===== config.mk =====
export PLATFORM = asap7
export DESIGN_NAME = uart_rx_debug_flat
export DESIGN_NICKNAME = d
export VERILOG_FILES = /design/src/rtl/uart_rx_debug_if.sv /design/src/rtl/uart_rx_debug.sv /design/src/flat_wrapper.sv
export SDC_FILE = /design/constraint.sdc
export NUM_CORES = 1
export LEC_CHECK = 0
export BUFFER_PORTS_ARGS = -buffer_cell BUFx2_ASAP7_75t_R
export CAP_MARGIN = 30
export CORE_MARGIN = 1
export CORE_UTILIZATION = 40
export CORNER = TC
export CTS_BUF_LIST = BUFx8_ASAP7_75t_R
export CTS_CLUSTER_DIAMETER = 20
export DETAILED_ROUTE_END_ITERATION = 12
export GPL_ROUTABILITY_DRIVEN = 0
export SLEW_MARGIN = 0
export SYNTH_ARGS = -nofsm -noshare
export SYNTH_HDL_FRONTEND = slang
export SYNTH_SLANG_ARGS = --single-unit

===== constraint.sdc =====
# times in ps, capacitances in fF
create_clock -name clk -period 450 [get_ports clk]
set_clock_uncertainty 20 [all_clocks]
set_input_delay 90 -clock clk [delete_from_list [all_inputs] [get_ports clk]]
set_output_delay 90 -clock clk [all_outputs]
set_load 1 [all_outputs]

===== src/rtl/uart_rx_debug_if.sv =====
// Receive-side handshake bundle for uart_rx_debug: received byte, valid/ready,
// and status flags. The receiver drives through master; the consumer uses slave.
interface uart_rx_debug_if;
    logic [7:0] rx_data;
    logic       rx_valid;
    logic       rx_ready;
    logic       frame_err;
    logic       overrun;
    logic       busy;

    modport master (
        output rx_data, rx_valid, frame_err, overrun, busy,
        input  rx_ready
    );

    modport slave (
        input  rx_data, rx_valid, frame_err, overrun, busy,
        output rx_ready
    );
endinterface


===== src/rtl/uart_rx_debug.sv =====
// 8-bit UART receiver with a valid/ready output holding register, frame error and sticky overrun.
// Optional even-parity bit enabled by defining UART_RX_PARITY_EN.
module uart_rx_debug #(
    parameter int CLKS_PER_BIT = 16
) (
    input  logic             clk,
    input  logic             rst_n,
    input  logic             uart_rx,
    uart_rx_debug_if.master  rx_if
);

    localparam logic [11:0] HALF_M1 = 12'(CLKS_PER_BIT / 2 - 1);
    localparam logic [11:0] FULL_M1 = 12'(CLKS_PER_BIT - 1);

    typedef enum logic [2:0] {
        IDLE,
        START,
        DATA,
`ifdef UART_RX_PARITY_EN
        PARITY,
`endif
        STOP
    } state_t;

    state_t      state_q, state_d;
    logic        sync1_q, sync2_q, rx_prev_q;
    logic [11:0] cnt_q, cnt_d;
    logic [2:0]  bit_idx_q, bit_idx_d;
    logic [7:0]  shift_q, shift_d;
    logic        done_q, done_d;
    logic        frame_err_q, frame_err_d;
    logic [7:0]  rx_data_q, rx_data_d;
    logic        rx_valid_q, rx_valid_d;
    logic        overrun_q, overrun_d;
    logic        rx_s;
    logic        fall;
    logic        frame_ok;
`ifdef UART_RX_PARITY_EN
    logic        par_q, par_d;
`endif

    assign rx_s = sync2_q;
    assign fall = rx_prev_q & ~rx_s;

    // Stop bit must be high; with parity, the nine received bits must also have even weight.
`ifdef UART_RX_PARITY_EN
    assign frame_ok = rx_s & ~(^{shift_q, par_q});
`else
    assign frame_ok = rx_s;
`endif

    always_comb begin
        state_d     = state_q;
        cnt_d       = cnt_q;
        bit_idx_d   = bit_idx_q;
        shift_d     = shift_q;
        done_d      = 1'b0;
        frame_err_d = 1'b0;
        rx_data_d   = rx_data_q;
        rx_valid_d  = rx_valid_q;
        overrun_d   = overrun_q;
`ifdef UART_RX_PARITY_EN
        par_d       = par_q;
`endif

        case (state_q)
            IDLE: begin
                cnt_d = 12'd0;
                if (fall) begin
                    state_d = START;
                end
            end
            START: begin
                cnt_d = cnt_q + 12'd1;
                if (cnt_q == HALF_M1) begin
                    cnt_d     = 12'd0;
                    bit_idx_d = 3'd0;
                    state_d   = rx_s ? IDLE : DATA;
                end
            end
            DATA: begin
                cnt_d = cnt_q + 12'd1;
                if (cnt_q == FULL_M1) begin
                    cnt_d     = 12'd0;
                    shift_d   = {rx_s, shift_q[7:1]};
                    bit_idx_d = bit_idx_q + 3'd1;
                    if (bit_idx_q == 3'd7) begin
`ifdef UART_RX_PARITY_EN
                        state_d = PARITY;
`else
                        state_d = STOP;
`endif
                    end
                end
            end
`ifdef UART_RX_PARITY_EN
            PARITY: begin
                cnt_d = cnt_q + 12'd1;
                if (cnt_q == FULL_M1) begin
                    cnt_d   = 12'd0;
                    par_d   = rx_s;
                    state_d = STOP;
                end
            end
`endif
            STOP: begin
                cnt_d = cnt_q + 12'd1;
                if (cnt_q == FULL_M1) begin
                    cnt_d       = 12'd0;
                    done_d      = frame_ok;
                    frame_err_d = ~frame_ok;
                    state_d     = IDLE;
                end
            end
            default: state_d = IDLE;
        endcase

        // A completed byte always wins; it counts as lost data only if the old one is not taken now.
        if (done_q) begin
            rx_data_d  = shift_q;
            rx_valid_d = 1'b1;
            if (rx_valid_q && !rx_if.rx_ready) begin
                overrun_d = 1'b1;
            end
        end else if (rx_valid_q && rx_if.rx_ready) begin
            rx_valid_d = 1'b0;
        end
    end

    always_ff @(posedge clk or negedge rst_n) begin
        if (!rst_n) begin
            sync1_q     <= 1'b1;
            sync2_q     <= 1'b1;
            rx_prev_q   <= 1'b1;
            state_q     <= IDLE;
            cnt_q       <= 12'd0;
            bit_idx_q   <= 3'd0;
            shift_q     <= 8'h00;
            done_q      <= 1'b0;
            frame_err_q <= 1'b0;
            rx_data_q   <= 8'h00;
            rx_valid_q  <= 1'b0;
            overrun_q   <= 1'b0;
`ifdef UART_RX_PARITY_EN
            par_q       <= 1'b0;
`endif
        end else begin
            sync1_q     <= uart_rx;
            sync2_q     <= sync1_q;
            rx_prev_q   <= sync2_q;
            state_q     <= state_d;
            cnt_q       <= cnt_d;
            bit_idx_q   <= bit_idx_d;
            shift_q     <= shift_d;
            done_q      <= done_d;
            frame_err_q <= frame_err_d;
            rx_data_q   <= rx_data_d;
            rx_valid_q  <= rx_valid_d;
            overrun_q   <= overrun_d;
`ifdef UART_RX_PARITY_EN
            par_q       <= par_d;
`endif
        end
    end

    assign rx_if.rx_data   = rx_data_q;
    assign rx_if.rx_valid  = rx_valid_q;
    assign rx_if.frame_err = frame_err_q;
    assign rx_if.overrun   = overrun_q;
    assign rx_if.busy      = (state_q != IDLE);

endmodule


===== src/flat_wrapper.sv =====
// flat-port wrapper written by rule: the top's interface ports become plain ports
module uart_rx_debug_flat 
#(
    parameter int CLKS_PER_BIT = 16
)
  (clk, rst_n, uart_rx, rx_if_rx_data, rx_if_rx_valid, rx_if_frame_err, rx_if_overrun, rx_if_busy, rx_if_rx_ready);
  uart_rx_debug_if rx_if_i ();
  input  logic clk;
  input  logic rst_n;
  input  logic uart_rx;
  output wire logic [$bits(rx_if_i.rx_data)-1:0] rx_if_rx_data;
  output wire logic [$bits(rx_if_i.rx_valid)-1:0] rx_if_rx_valid;
  output wire logic [$bits(rx_if_i.frame_err)-1:0] rx_if_frame_err;
  output wire logic [$bits(rx_if_i.overrun)-1:0] rx_if_overrun;
  output wire logic [$bits(rx_if_i.busy)-1:0] rx_if_busy;
  input wire logic [$bits(rx_if_i.rx_ready)-1:0] rx_if_rx_ready;
  assign rx_if_rx_data = rx_if_i.rx_data;
  assign rx_if_rx_valid = rx_if_i.rx_valid;
  assign rx_if_frame_err = rx_if_i.frame_err;
  assign rx_if_overrun = rx_if_i.overrun;
  assign rx_if_busy = rx_if_i.busy;
  assign rx_if_i.rx_ready = rx_if_rx_ready;
  uart_rx_debug #(.CLKS_PER_BIT(CLKS_PER_BIT)) u_core (.clk(clk), .rst_n(rst_n), .uart_rx(uart_rx), .rx_if(rx_if_i));
endmodule

; Yosys cells after proc, flatten, opt, wreduce, memory -nomap -nowiden
; Index checks and enable logic that the tools add are counted.
[word_totals]
output_inout_bits = 12
latch_bits = 0
inputBits = 4
ramBits = 0
romBits = 0
n_memories = 0
wordCells = 59
reg_bits = 41
[op_classes]
order_cmp = 0
n_eq_ne = 11
shifts = 0
n_div = 0
add_sub_neg = 2
reduce_logical = 13
n_bitwise = 2
multipliers = 0
mux = 19
[op_table]
columns = cell, count
row1 = $pmux W12 S3, 1
row2 = $mux W12, 2
row3 = $mux W3, 7
row4 = $add A12 B1 Y12 const B, 1
row5 = $eq A12 B3 Y1 const B, 1
row6 = $eq A12 B4 Y1 const B, 1
row7 = $pmux W3 S4, 1
row8 = $ne A2 B1 Y1 const B, 5
row9 = $eq A3 B2 Y1 const B, 2
row10 = $mux W1, 6
row11 = $pmux W3 S2, 1
row12 = $reduce_bool A3 Y1, 2
row13 = $reduce_and A5 Y1, 1
row14 = $reduce_and A2 Y1, 2
row15 = $reduce_bool A2 Y1, 2
row16 = $add A3 B1 Y3 const B, 1
row17 = $eq A3 B1 Y1 const B, 1
row18 = $eq A3 B3 Y1 const B, 1
row19 = $logic_not A3 Y1, 1
row20 = $reduce_and A3 Y1, 1
row21 = $logic_and A1 B1 Y1, 2
row22 = $mux W2, 1
row23 = $reduce_or A2 Y1, 1
row24 = $and A1 B1 Y1, 1
row25 = 2 further kinds, 2

; Logic depth before layout (Yosys ltp)
; Gate-level depths: netlist (run 1).
[logic_depth]
word_depth = 4
mapped_depth = 6
mapped_depth_nobuf = 4

; Least setup slack after synthesis (run 1)
; Ideal clock, no wire load.
[synth_path]
path_type = flip-flop to flip-flop
startpoint = reg u_core.cnt_q[1]
endpoint = reg u_core.cnt_q[9]
t_required_ps = 411.5
n_path_buf = 1
setup_time_ps = 18.5
slack_ps = 176.2
path_stages_with_launch = 6
arrival_ps = 235.3
period_less_slack_ps = 273.8
path_cell_list = DFFASRHQNx1 -> OR4x1 -> BUFx3 -> OR3x1 -> XOR2x2 -> AND2x4
[synth_via]
elab_chain_cells = 3
elab_cells_between_ends = 6
cone_classes = add/sub: 1 / eq/ne: 2 / mux: 3
[synth_rtl]
columns = item, line_no
row1 = "start, declared", uart_rx_debug.sv:27  ; logic [11:0] cnt_q, cnt_d;
row2 = "start signal, assigned", uart_rx_debug.sv:152  ; cnt_q <= cnt_d;
row3 = "$add A12 B1 Y12, or another cell as far along", "uart_rx_debug.sv:74, uart_rx_debug.sv:82, uart_rx_debug.sv:107"
row4 = $mux W12 (on tied branches), "uart_rx_debug.sv:75, uart_rx_debug.sv:83, uart_rx_debug.sv:108"
row5 = $pmux W12 S3 (*), uart_rx_debug.sv:66  ; case (state_q)
row6 = named net u_core.cnt_d[9], uart_rx_debug.sv:27
; The timed path passes the listed nets; every way through them passes the cells marked *.
; A chain may end at the register's enable or synchronous reset.

; Final worst setup path (run 1)
[layout_path]
startpoint = reg u_core.cnt_q[4]
endpoint = reg u_core.cnt_q[10]
; The elaborated chain is that of the path after synthesis.

==> results of run 1 <==
[kinds of logic (layout without fill, tap and decap cells)]
| logic type | count (synthesis) | in the layout |
|---|---|---|
| and+or+nand+nor | 67 | 67 |
| DFF | 40 | 40 |
| AOI/OAI and AO/OA | 35 | 35 |
| buffers and inverters | 35 | 50 |
| xor gates and xnor gates | 4 | 4 |
| other | 1 | 40 |
[final cells by class]
class	instances	share of cell area, %
clock inverter	2	0.5291
tap	60	5.291
timing repair buffer	15	3.307
tie	40	5.291
clock buffer	6	3.175
inverter	27	3.571
sequential	40	45.86
multi-input combinational	106	32.98
[report_power, final]
group / switching, uW / leakage [uW] / internal, uW / total [uW]
logic: 40.5 / 0.0154 / 38.0 / 78.5
registers: 27.5 / 0.00602 / 99.9 / 127
clock network: 37.6 / 0.00164 / 47.6 / 85.2
[registers in the layout, summed over array words and instances (netlist names)]
| signal | count |
|---|---|
| u_core.rx_if.rx_valid | 1 |
| u_core.cnt_q | 12 |
| u_core.rx_prev_q | 1 |
| u_core.shift_q | 8 |
| u_core.sync1_q | 1 |
| u_core.done_q | 1 |
| u_core.bit_idx_q | 3 |
| u_core.state_q | 2 |
| u_core.rx_if.rx_data | 8 |
| u_core.rx_if.frame_err | 1 |
| u_core.frame_ok | 1 |
| u_core.rx_if.overrun | 1 |
[placed cells by master, fill, tap and decap left out, types with 4 or more instances in the layout]
master       count
OA21x2           9
BUFx8            6
OR3x1           10
BUFx2           15
TIEHIx1         40
AOI21x1         10
AND2x2           4
AND3x1          17
AND4x2           4
INVx1           27
OAI21x1          7
NAND2x1         17
DFFASRHQNx1     40
[worst max-delay path, delay by kind of cell (launching register included)]
family	cells	cell delay, ps
AO/OA/AOI/OAI	2	122
AND/OR/NAND/NOR	2	112
flip-flops	1	78
[layer usage]
layer  global-route usage (%)  vias up
M7                          0        -
M6                          0        0
M5                      1.702        0
M4                      1.711       13
M3                      8.907       62
M2                      13.40     1022
M1                          -      672
[metrics by stage]
step	power [uW]	hold WS, ps	setup WS [ps]	std cells
2_1_floorplan	212.7	26.63	176.2	221
3_3_place_gp	207.7	26.99	115.9	288
3_5_place_dp	208.0	27.35	113.3	288
4_1_cts	293.0	21.92	111.4	296
5_1_grt	302.3	20.76	98.10	296
6_report	291.1	21.98	109.2	296
[worst max-delay path by stage]
stage                     from               end  slack, ps  depth (start not counted)
2_1_floorplan  u_core.cnt_q[1]   u_core.cnt_q[9]        176                          5
3_3_place_gp   u_core.cnt_q[4]  u_core.cnt_q[10]        116                          4
3_5_place_dp   u_core.cnt_q[4]  u_core.cnt_q[10]        113                          4
4_1_cts        u_core.cnt_q[4]  u_core.cnt_q[10]        111                          4
5_1_grt        u_core.cnt_q[4]  u_core.cnt_q[10]         98                          4
6_report       u_core.cnt_q[4]  u_core.cnt_q[10]        109                          4
==> summary.md, run 1 <==
| Metric | Value |
|---|---|
| Outcome | `finished clean` |
| Post-Route Setup TNS | `0 ps` |
| HP Class | `in -> reg` |
| Synth async-reset ratio | `100.0%` |
| Worst skew pair latency | `48 ps` |
| Share of cells above drive strength 1 | `22.88%` |
| Post-route antenna net violation count | `0` |
| Seq/Total Area, Yosys | `53.97%` |
| CP max-delay cell | `DFFASRHQNx1` |
| Area Growth Syn to Fin | `17.69%` |
| Synthesized area | `approximately 28 sq um` |
| Final instance area | `about 33 sq um` |
| Initial Util | `41.71%` |
| R2r endpoint | `u_core.cnt_q[10]` |
| Total number of H-tree levels | `2` |
| Simple-Gate Fraction of Synth Area | `22.63%` |
| Port Buf Inserts | `15` |
| Max clock buf depth | `2` |
| Min Clock Period, post-route | `340.8 ps` |
| Slew Limit Fails | `0` |
| DRC | `0` |
| Grt total ovfl | `0` |
| Via count | `1769` |
| Critical path required time | `roughly 470 ps` |
| Hold path start | `uart_rx` |
| RSZ-0062 raised after global routing | `no` |
| Nets | `between 200 and 250` |
| Highest Signal Layer | `M5` |
| Wire per inst | `about 1.4 um` |
| Lkg Pwr | `0.02301 uW` |
| Area share of fa/ha/maj cells after synthesis | `0%` |
| Postcts setup bufs | `0` |
| Final setup vio count | `0` |
| # rows | `30` |
| # fillers | `between 300 and 400` |
| Period utilization | `roughly three quarters` |
| Compound-Gate Fraction of Synth Area | `13.91%` |
| Total number of yosys warnings | `1` |
| Register Area | `15.16 sq um` |
| DR vias/cell | `between 5 and 6` |
| Peak VDD IR | `2899 uV` |
| Cell Chain, Critical Path | `AND4x2 -> AND4x2 -> OAI22x1 -> OA211x2` |
| GRT Util Overall | `5.198%` |
| Routed wire length | `420 um` |
| Reg clk slew, reported paths | `about 17 ps` |
| Crit start category | `flop` |
| Hold Crit Depth | `1` |
| Most numerous cell in the Yosys netlist | `DFFASRHQNx1` |
| Root Buffer | `BUFx8` |
| Critical path peak fanout | `14` |
| Area leader, netlist | `DFFASRHQNx1` |
| Hold buffer count at CTS | `0` |
| Die ar. | `107.7 sq um` |
| CP Class | `reg -> reg` |
| # diodes | `0` |
| First-pass GRT wire length | `between 700 and 800 um` |
| CTS tree | `done` |
| R2R Path Start | `u_core.cnt_q[4]` |
| Hold Crit Endpoint | `u_core.sync1_q` |
| Starting DRC count in detailed routing | `43` |
| Fin util | `49.09%` |
| Multi-input gate area | `about 11 sq um` |
| Ys flop type | `DFFASRHQNx1` |
| Synth Area per Inst | `0.1544 sq um` |
| Synth area leaders | `DFFASRHQNx1, AND3x1, NAND2x1, INVx1, AOI21x1` |
| WL M4 | `~25 um` |
| Element type at the critical path end | `flop` |
| DR WL M3 | `~190 um` |
| Die height | `around 10 um` |
| Largest family of logic cells by synthesized area | `simple AND/OR/NAND/NOR gates` |
| Synth Instances | `182` |
| Xor/xnor share of the synthesized area | `under 10%` |
| Die X | `10.38 um` |
| #FFs+latches synth | `40` |
| Vias in the first global route | `1575` |
| M2 WL | `194 um` |
| Post-Place Cell Area | `31.84 sq um` |
| Max_cap viols | `0` |
| CTS Buf Count | `5` |
| Worst Path Arrival | `364 ps` |
| Netlist cell types | `32` |
| Clock Sinks | `40` |
| Largest net degree at the start of global routing | `41` |
| Resized Gates After CTS | `0` |
| Power per Cell Area | `roughly 8800 nW/um^2` |
| Worst reg2reg path depth | `4` |
| Hpwl dp | `284.7 um` |
| Detailed Routing Iterations Pass 1 | `3` |
| IO Pins | `16` |
| Top cell type's share of synthesized area | `53.97%` |
| Core area | `67.36 sq um` |
| Crit path top cell by count | `AND4x2` |
| Worst Tran Pin Value | `178.5 ps` |
| FMAX | `2.934 GHz` |
| Slew HR | `44.21%` |
| Commonest cells in the netlist | `DFFASRHQNx1, INVx1, AND3x1, NAND2x1` |
| FF-to-FF setup slack | `approximately 110 ps` |
| Final Hold Violating Endpoints | `0` |
| Slowest stage delay, CP | `78 ps` |
Note: power is estimated with default switching activity, not from simulation.
==> run 2, diff against run 1 <==
--- a/config.mk
+++ b/config.mk
@@ -5,6 +5,7 @@
 export SDC_FILE = /design/constraint.sdc
 export NUM_CORES = 1
 export LEC_CHECK = 0
+export ABC_AREA = 1
 export BUFFER_PORTS_ARGS = -buffer_cell BUFx2_ASAP7_75t_R
 export CAP_MARGIN = 30
 export CORE_MARGIN = 1
==> constraint.sdc (replaced) <==
# times in ps, capacitances in fF
create_clock -name clk -period 350 [get_ports clk]
set_clock_uncertainty 20 [all_clocks]
set_input_delay 70 -clock clk [delete_from_list [all_inputs] [get_ports clk]]
set_output_delay 70 -clock clk [all_outputs]
set_load 1 [all_outputs]
==> run 2 against run 1 <==
Against the previous run:
- wire length fell by 3.3%
- clock-buffer cell count fell by 1
- sequential power decreased by 11%
- critical endpoint is now u_core.cnt_q[2]
- largest power group unchanged
==> summary.md, run 2 <==
| Metric | Value |
|---|---|
| Outcome | `finished clean` |
| IO Pins | `16` |
| Slowest stage delay, CP | `83 ps` |
| Critical path required time | `360 ps` |
| Die X | `roughly 11 um` |
| FMAX | `between 3 and 4 GHz` |
| CP Class | `reg -> reg` |
| Peak VDD IR | `3173 uV` |
| Slew HR | `45.10%` |
| Multi-input gate area | `around 13 sq um` |
| Element type at the critical path end | `flop` |
| GRT Util Overall | `slightly below 5%` |
| Fin util | `48.96%` |
| First-pass GRT wire length | `around 700 um` |
| Port Buf Inserts | `15` |
| Nets | `258` |
| DRC | `0` |
| Worst skew pair latency | `between 40 and 50 ps` |
| Clock Sinks | `40` |
| Register Area | `15.16 sq um` |
| Worst Tran Pin Value | `175.7 ps` |
| Max reg flops | `12` |
| Hpwl dp | `298.8 um` |
| Vias in the first global route | `~1600` |
| Synth async-reset ratio | `100.0%` |
| Worst Path Arrival | `about 320 ps` |
| Post-Route Setup TNS | `0 ps` |
| Postcts setup bufs | `0` |
| Die ar. | `around 110 sq um` |
| Synth Area per Inst | `0.1511 sq um` |
| Top cell type's share of synthesized area | `51.46%` |
| Root Buffer | `BUFx8` |
| HP Class | `in -> reg` |
| Seq/Total Area, Yosys | `51.46%` |
| Die height | `10.58 um` |
| CTS tree | `done` |
| Synth Instances | `approximately 200` |
| Commonest non-fill, non-tap cells in the layout | `DFFASRHQNx1, TIEHIx1, NOR2x1, INVx1, AO21x1` |
| Starting DRC count in detailed routing | `65` |
| Buffers plus inverters on the worst setup path | `0` |
| Grt total ovfl | `0` |
| Most numerous cell in the Yosys netlist | `DFFASRHQNx1` |
| Commonest cells in the netlist | `DFFASRHQNx1, NOR2x1, INVx1` |
| Min Clock Period, post-route | `310.6 ps` |
| PnR worst setup slack | `39.39 ps` |
| CP max-delay cell | `DFFASRHQNx1` |
| Reg clk slew, reported paths | `16 ps` |
| Area leader, netlist | `DFFASRHQNx1` |
| Final Hold Violating Endpoints | `0` |
| Total number of H-tree levels | `2` |
| # fillers | `about 410` |
| Initial Util | `41.26%` |
| RSZ-0062 raised after global routing | `no` |
| DR vias/cell | `5.363` |
| Post-route antenna net violation count | `0` |
| Synthesized area | `slightly below 30 sq um` |
| # rows | `31` |
| Critical path peak fanout | `11` |
| Dpl ws | `38.36 ps` |
| Hold buffer count at CTS | `0` |
| Largest net degree at the start of global routing | `41` |
| Biggest register | `u_core.cnt_q` |
| Lkg Pwr | `0.02348 uW` |
| Total number of yosys warnings | `1` |
| Routed wire length | `406 um` |
| #FFs+latches synth | `40` |
| Area Growth Syn to Fin | `18.65%` |
| Core area | `71.41 sq um` |
| Crit path top cell by count | `NAND2x2` |
| Top Family by Delay on Critical Path | `simple AND/OR/NAND/NOR gates` |
| Netlist cell types | `26` |
| CTS Buf Count | `5` |
| Crit start category | `flop` |
| # diodes | `0` |
| Max clock buf depth | `2` |
| Max_cap viols | `0` |
| Period utilization | `88.75%` |
| Hold_ws | `2.320 ps` |
| Share of cells above drive strength 1 | `22.75%` |
| Slew Limit Fails | `0` |
| Final setup vio count | `0` |
| Cell Chain, Critical Path | `NAND2x2 -> NOR2x2 -> NAND2x2 -> OAI21x1 -> NAND2x1 -> AND3x2` |
| Power per Cell Area | `between 9000 and 10000 nW/um^2` |
| Ys flop type | `DFFASRHQNx1` |
| Synth area leaders | `DFFASRHQNx1, NOR2x1, OAI21x1, AO21x1, NAND2x1` |
| Detailed Routing Iterations Pass 1 | `3` |
| Wire per inst | `1.281 um` |
| Resized Gates After CTS | `0` |
| Via count | `between 1500 and 2000` |
## run 2: cell types whose count changed after synthesis, sizes merged, moves of 4 or more
cell   delta
AND3     -10
AO21     +16
AOI21     -4
BUF       -5
NAND2     +6
NOR2     +30
OA21      -9
OAI21     +8
OR3       -9
## run 2: path summary, 6_finish.rpt
path	start	end	slack, ps	depth (start not counted)
hold / removal	uart_rx	u_core.sync1_q	2	1
hold reg to reg	u_core.sync1_q	u_core.frame_ok	28	1
setup / recovery	u_core.cnt_q[8]	u_core.cnt_q[2]	39	6
max in group asynchronous	rst_n	u_core.rx_prev_q	204	1
min in group asynchronous	rst_n	u_core.bit_idx_q[1]	33	1
setup reg to reg	u_core.cnt_q[8]	u_core.cnt_q[2]	39	6
## run 2: area by class of cell
type / count / area share (%)
flip-flops and latches: 40 / 43.37
multi-input cells: 123 / 36.20
well taps: 62 / 5.171
tie cells: 40 / 5.004
inverters: 28 / 3.753
repair buffers: 16 / 3.378
clock buffers: 5 / 2.502
clock inverters: 3 / 0.6255
## run 2: cells by family (layout without fill, tap and decap cells)
logic type	count (synthesis)	in the layout	synth area share (%)
AOI/OAI and AO/OA	41	41	14.30
xor gates and xnor gates	3	3	1.633
buffers and inverters	31	52	5.443
DFF	40	40	51.46
other	1	40	0.1484
and+or+nand+nor	79	79	27.02
## run 2: layer usage
layer	GRT usage, %	routed length, um	vias up
M1	-	-	690
M2	10.98	171	952
M3	9.364	197	49
M4	2.191	29	9
M5	1.634	8	0
M6	0	0	0
M7	0	0	-
## run 2: through the flow
step | instances | cell area [sq um] | total power, uW
after floorplan | 234 | 31.17 | 212.7
after global placement | 309 | 33.87 | 222.4
after detailed placement | 309 | 33.87 | 222.0
after CTS | 317 | 34.96 | 322.8
after global routing | 317 | 34.96 | 332.3
final | 317 | 34.96 | 319.7
## run 2: power by group
part           internal [uW]  switching, uW  leakage [uW]
registers               98.8           14.7       0.00588
clock network           51.9           48.6       0.00142
logic                   38.9           66.8        0.0162
total                    190            130        0.0235
==> run 3, diff against run 2 <==
--- a/config.mk
+++ b/config.mk
@@ -8,6 +8,7 @@
 export ABC_AREA = 1
 export BUFFER_PORTS_ARGS = -buffer_cell BUFx2_ASAP7_75t_R
 export CAP_MARGIN = 30
+export CORE_ASPECT_RATIO = 2
 export CORE_MARGIN = 1
 export CORE_UTILIZATION = 40
 export CORNER = TC
==> run 3 against run 2 <==
Against the previous run:
- first-iteration DRC count decreased by 80%
- core utilization up 1.6 points
- global-route usage is 0.59 points higher
- non-clock buffer count up 2
- via count is 2.8% higher
- critical path depth stayed put
- clock power rose by 4%
- largest cell class unchanged
==> summary.md, run 3 (synthesis gave the netlist of run 2 again) <==
| Metric | Value |
|---|---|
| Outcome | `finished clean` |
| Reg clk slew, reported paths | `15 ps` |
| Critical path peak fanout | `11` |
| Worst Tran Pin Value | `161.5 ps` |
| Nets | `260` |
| Grt total ovfl | `0` |
| Routed wire length | `450 um` |
| Hold buffer count at CTS | `0` |
| Resized Gates After CTS | `0` |
| Root Buffer | `BUFx8` |
| Internal power | `between 150 and 200 uW` |
| CP max-delay cell | `DFFASRHQNx1` |
| CTS Buf Count | `5` |
| Switch Pwr | `128.1 uW` |
| Placed cell count | `around 340` |
| Max_cap viols | `0` |
| Max clock buf depth | `2` |
| Min Clock Period, post-route | `312.5 ps` |
| Total number of H-tree levels | `2` |
| Die ar. | `~110 sq um` |
| Hpwl dp | `~350 um` |
| FMAX | `3.200 GHz` |
| Post-Route Setup TNS | `0 ps` |
| Wire per inst | `1.304 um` |
| GRT Util Overall | `between 5 and 6%` |
| Slowest stage delay, CP | `82 ps` |
| Critical path required time | `360 ps` |
| RSZ-0062 raised after global routing | `no` |
| Max reg flops | `12` |
| CTS tree | `done` |
| Clock Sinks | `40` |
| Die height | `14.14 um` |
| Via count | `about 1700` |
| # fillers | `406` |
| Post-route antenna net violation count | `0` |
| DRC | `0` |
| CP Class | `reg -> reg` |
| Crit path top cell by count | `NAND2x2` |
| Biggest register | `u_core.cnt_q` |
| Slew HR | `49.54%` |
| IO Pins | `16` |
| # diodes | `0` |
| Lkg Pwr | `approximately 0.024 uW` |
| Clock group share of total power | `between 30% and 40%` |
| Worst Path Arrival | `roughly 320 ps` |
| Cell Chain, Critical Path | `NAND2x2 -> NOR2x2 -> NAND2x2 -> OAI21x1 -> NAND2x1 -> AND3x2` |
| Area Growth Syn to Fin | `22.07%` |
| Vias in the first global route | `1710` |
| Final std cells w/o fill | `345` |
| Switching share of power | `39.33%` |
| Period utilization | `89.28%` |
| HP Class | `in -> reg` |
| Gate power share | `32.9%` |
| Commonest non-fill, non-tap cells in the layout | `DFFASRHQNx1, TIEHIx1, NOR2x1, INVx1, AO21x1` |
| Tot Pwr | `325.7 uW` |
| Flop pwr share | `35.0%` |
| Largest net degree at the start of global routing | `27` |
| DR vias/cell | `around 5.1` |
| Final setup vio count | `0` |
| Starting DRC count in detailed routing | `13` |
| Worst skew pair latency | `48 ps` |
| Power per Cell Area | `9055 nW/um^2` |
| Crit start category | `flop` |
| Initial Util | `41.38%` |
| Postcts setup bufs | `0` |
| Peak VDD IR | `between 2000 and 2500 uV` |
| First-pass GRT wire length | `785 um` |
| # rows | `44` |
| Die X | `8.068 um` |
| Share of cells above drive strength 1 | `23.35%` |
| Final Hold Violating Endpoints | `0` |
| Port Buf Inserts | `15` |
| Slew Limit Fails | `0` |
| Detailed Routing Iterations Pass 1 | `2` |
| Element type at the critical path end | `flop` |
| Core area | `71.21 sq um` |
==> run 3: cell count changes in the layout (fill, tap and decap cells not counted) <==
cell	change
BUFx8	+1
INVx3	-1
INVx2	+1
INVx4	-1
BUFx3	+2
==> run 3: final cells by class <==
class | count | area, sq um | share of cell area (%)
multi-input combinational | 123 | 12.66 | 35.18
timing repair buffer | 18 | 1.356 | 3.770
tap | 88 | 2.566 | 7.134
clock buffer | 6 | 1.050 | 2.919
inverter | 28 | 1.312 | 3.648
sequential | 40 | 15.16 | 42.16
tie | 40 | 1.750 | 4.864
clock inverter | 2 | 0.1166 | 0.3243
==> run 3: path summary, 6_finish.rpt <==
check                                       endpoint  slack [ps]  depth (start not counted)       startpoint
worst max register to register       u_core.cnt_q[1]          38                          6  u_core.cnt_q[8]
worst min-delay path                  u_core.sync1_q           4                          1          uart_rx
min in group asynchronous       u_core.rx_if.overrun          20                          1            rst_n
max in group asynchronous        u_core.bit_idx_q[2]         210                          2            rst_n
worst min register to register       u_core.frame_ok          27                          1   u_core.sync1_q
worst max-delay path                 u_core.cnt_q[1]          38                          6  u_core.cnt_q[8]
==> run 3: layer usage <==
| metal | wire length (um) | GRT usage [%] | vias up |
|---|---|---|---|
| M6 | 0 | 0 | 0 |
| M7 | 0 | 0 | - |
| M5 | 16 | 2.557 | 0 |
| M1 | - | - | 694 |
| M3 | 277 | 13.49 | 46 |
| M4 | 19 | 1.756 | 15 |
| M2 | 137 | 8.786 | 992 |
==> run 3: critical path, delay by kind of cell, from the launching register on <==
kind               cells  cell delay (ps)
and+or+nand+nor        5              170
DFF                    1               82
AOI/OAI and AO/OA      1               19
==> run 3: power by group through the flow <==
| stage | combinational [uW] | clock [uW] | sequential (uW) |
|---|---|---|---|
| floorplan | 98.2 | 0 | 115 |
| global placement | 107 | 0 | 116 |
| detailed placement | 107 | 0 | 116 |
| CTS | 108 | 107 | 114 |
| global route | 114 | 111 | 115 |
| finish | 107 | 105 | 114 |
==> run 3: through the flow <==
stage	cell area, sq um	setup slack (ps)	utilization (%)	hold WS (ps)
after floorplan	31.17	68.85	-	23.33
after global placement	34.80	40.11	48.87	26.76
after detailed placement	34.80	36.37	48.87	27.76
after CTS	35.97	37.09	50.51	2.195
after global routing	35.97	24.39	50.51	1.566
final	35.97	37.53	50.51	3.634
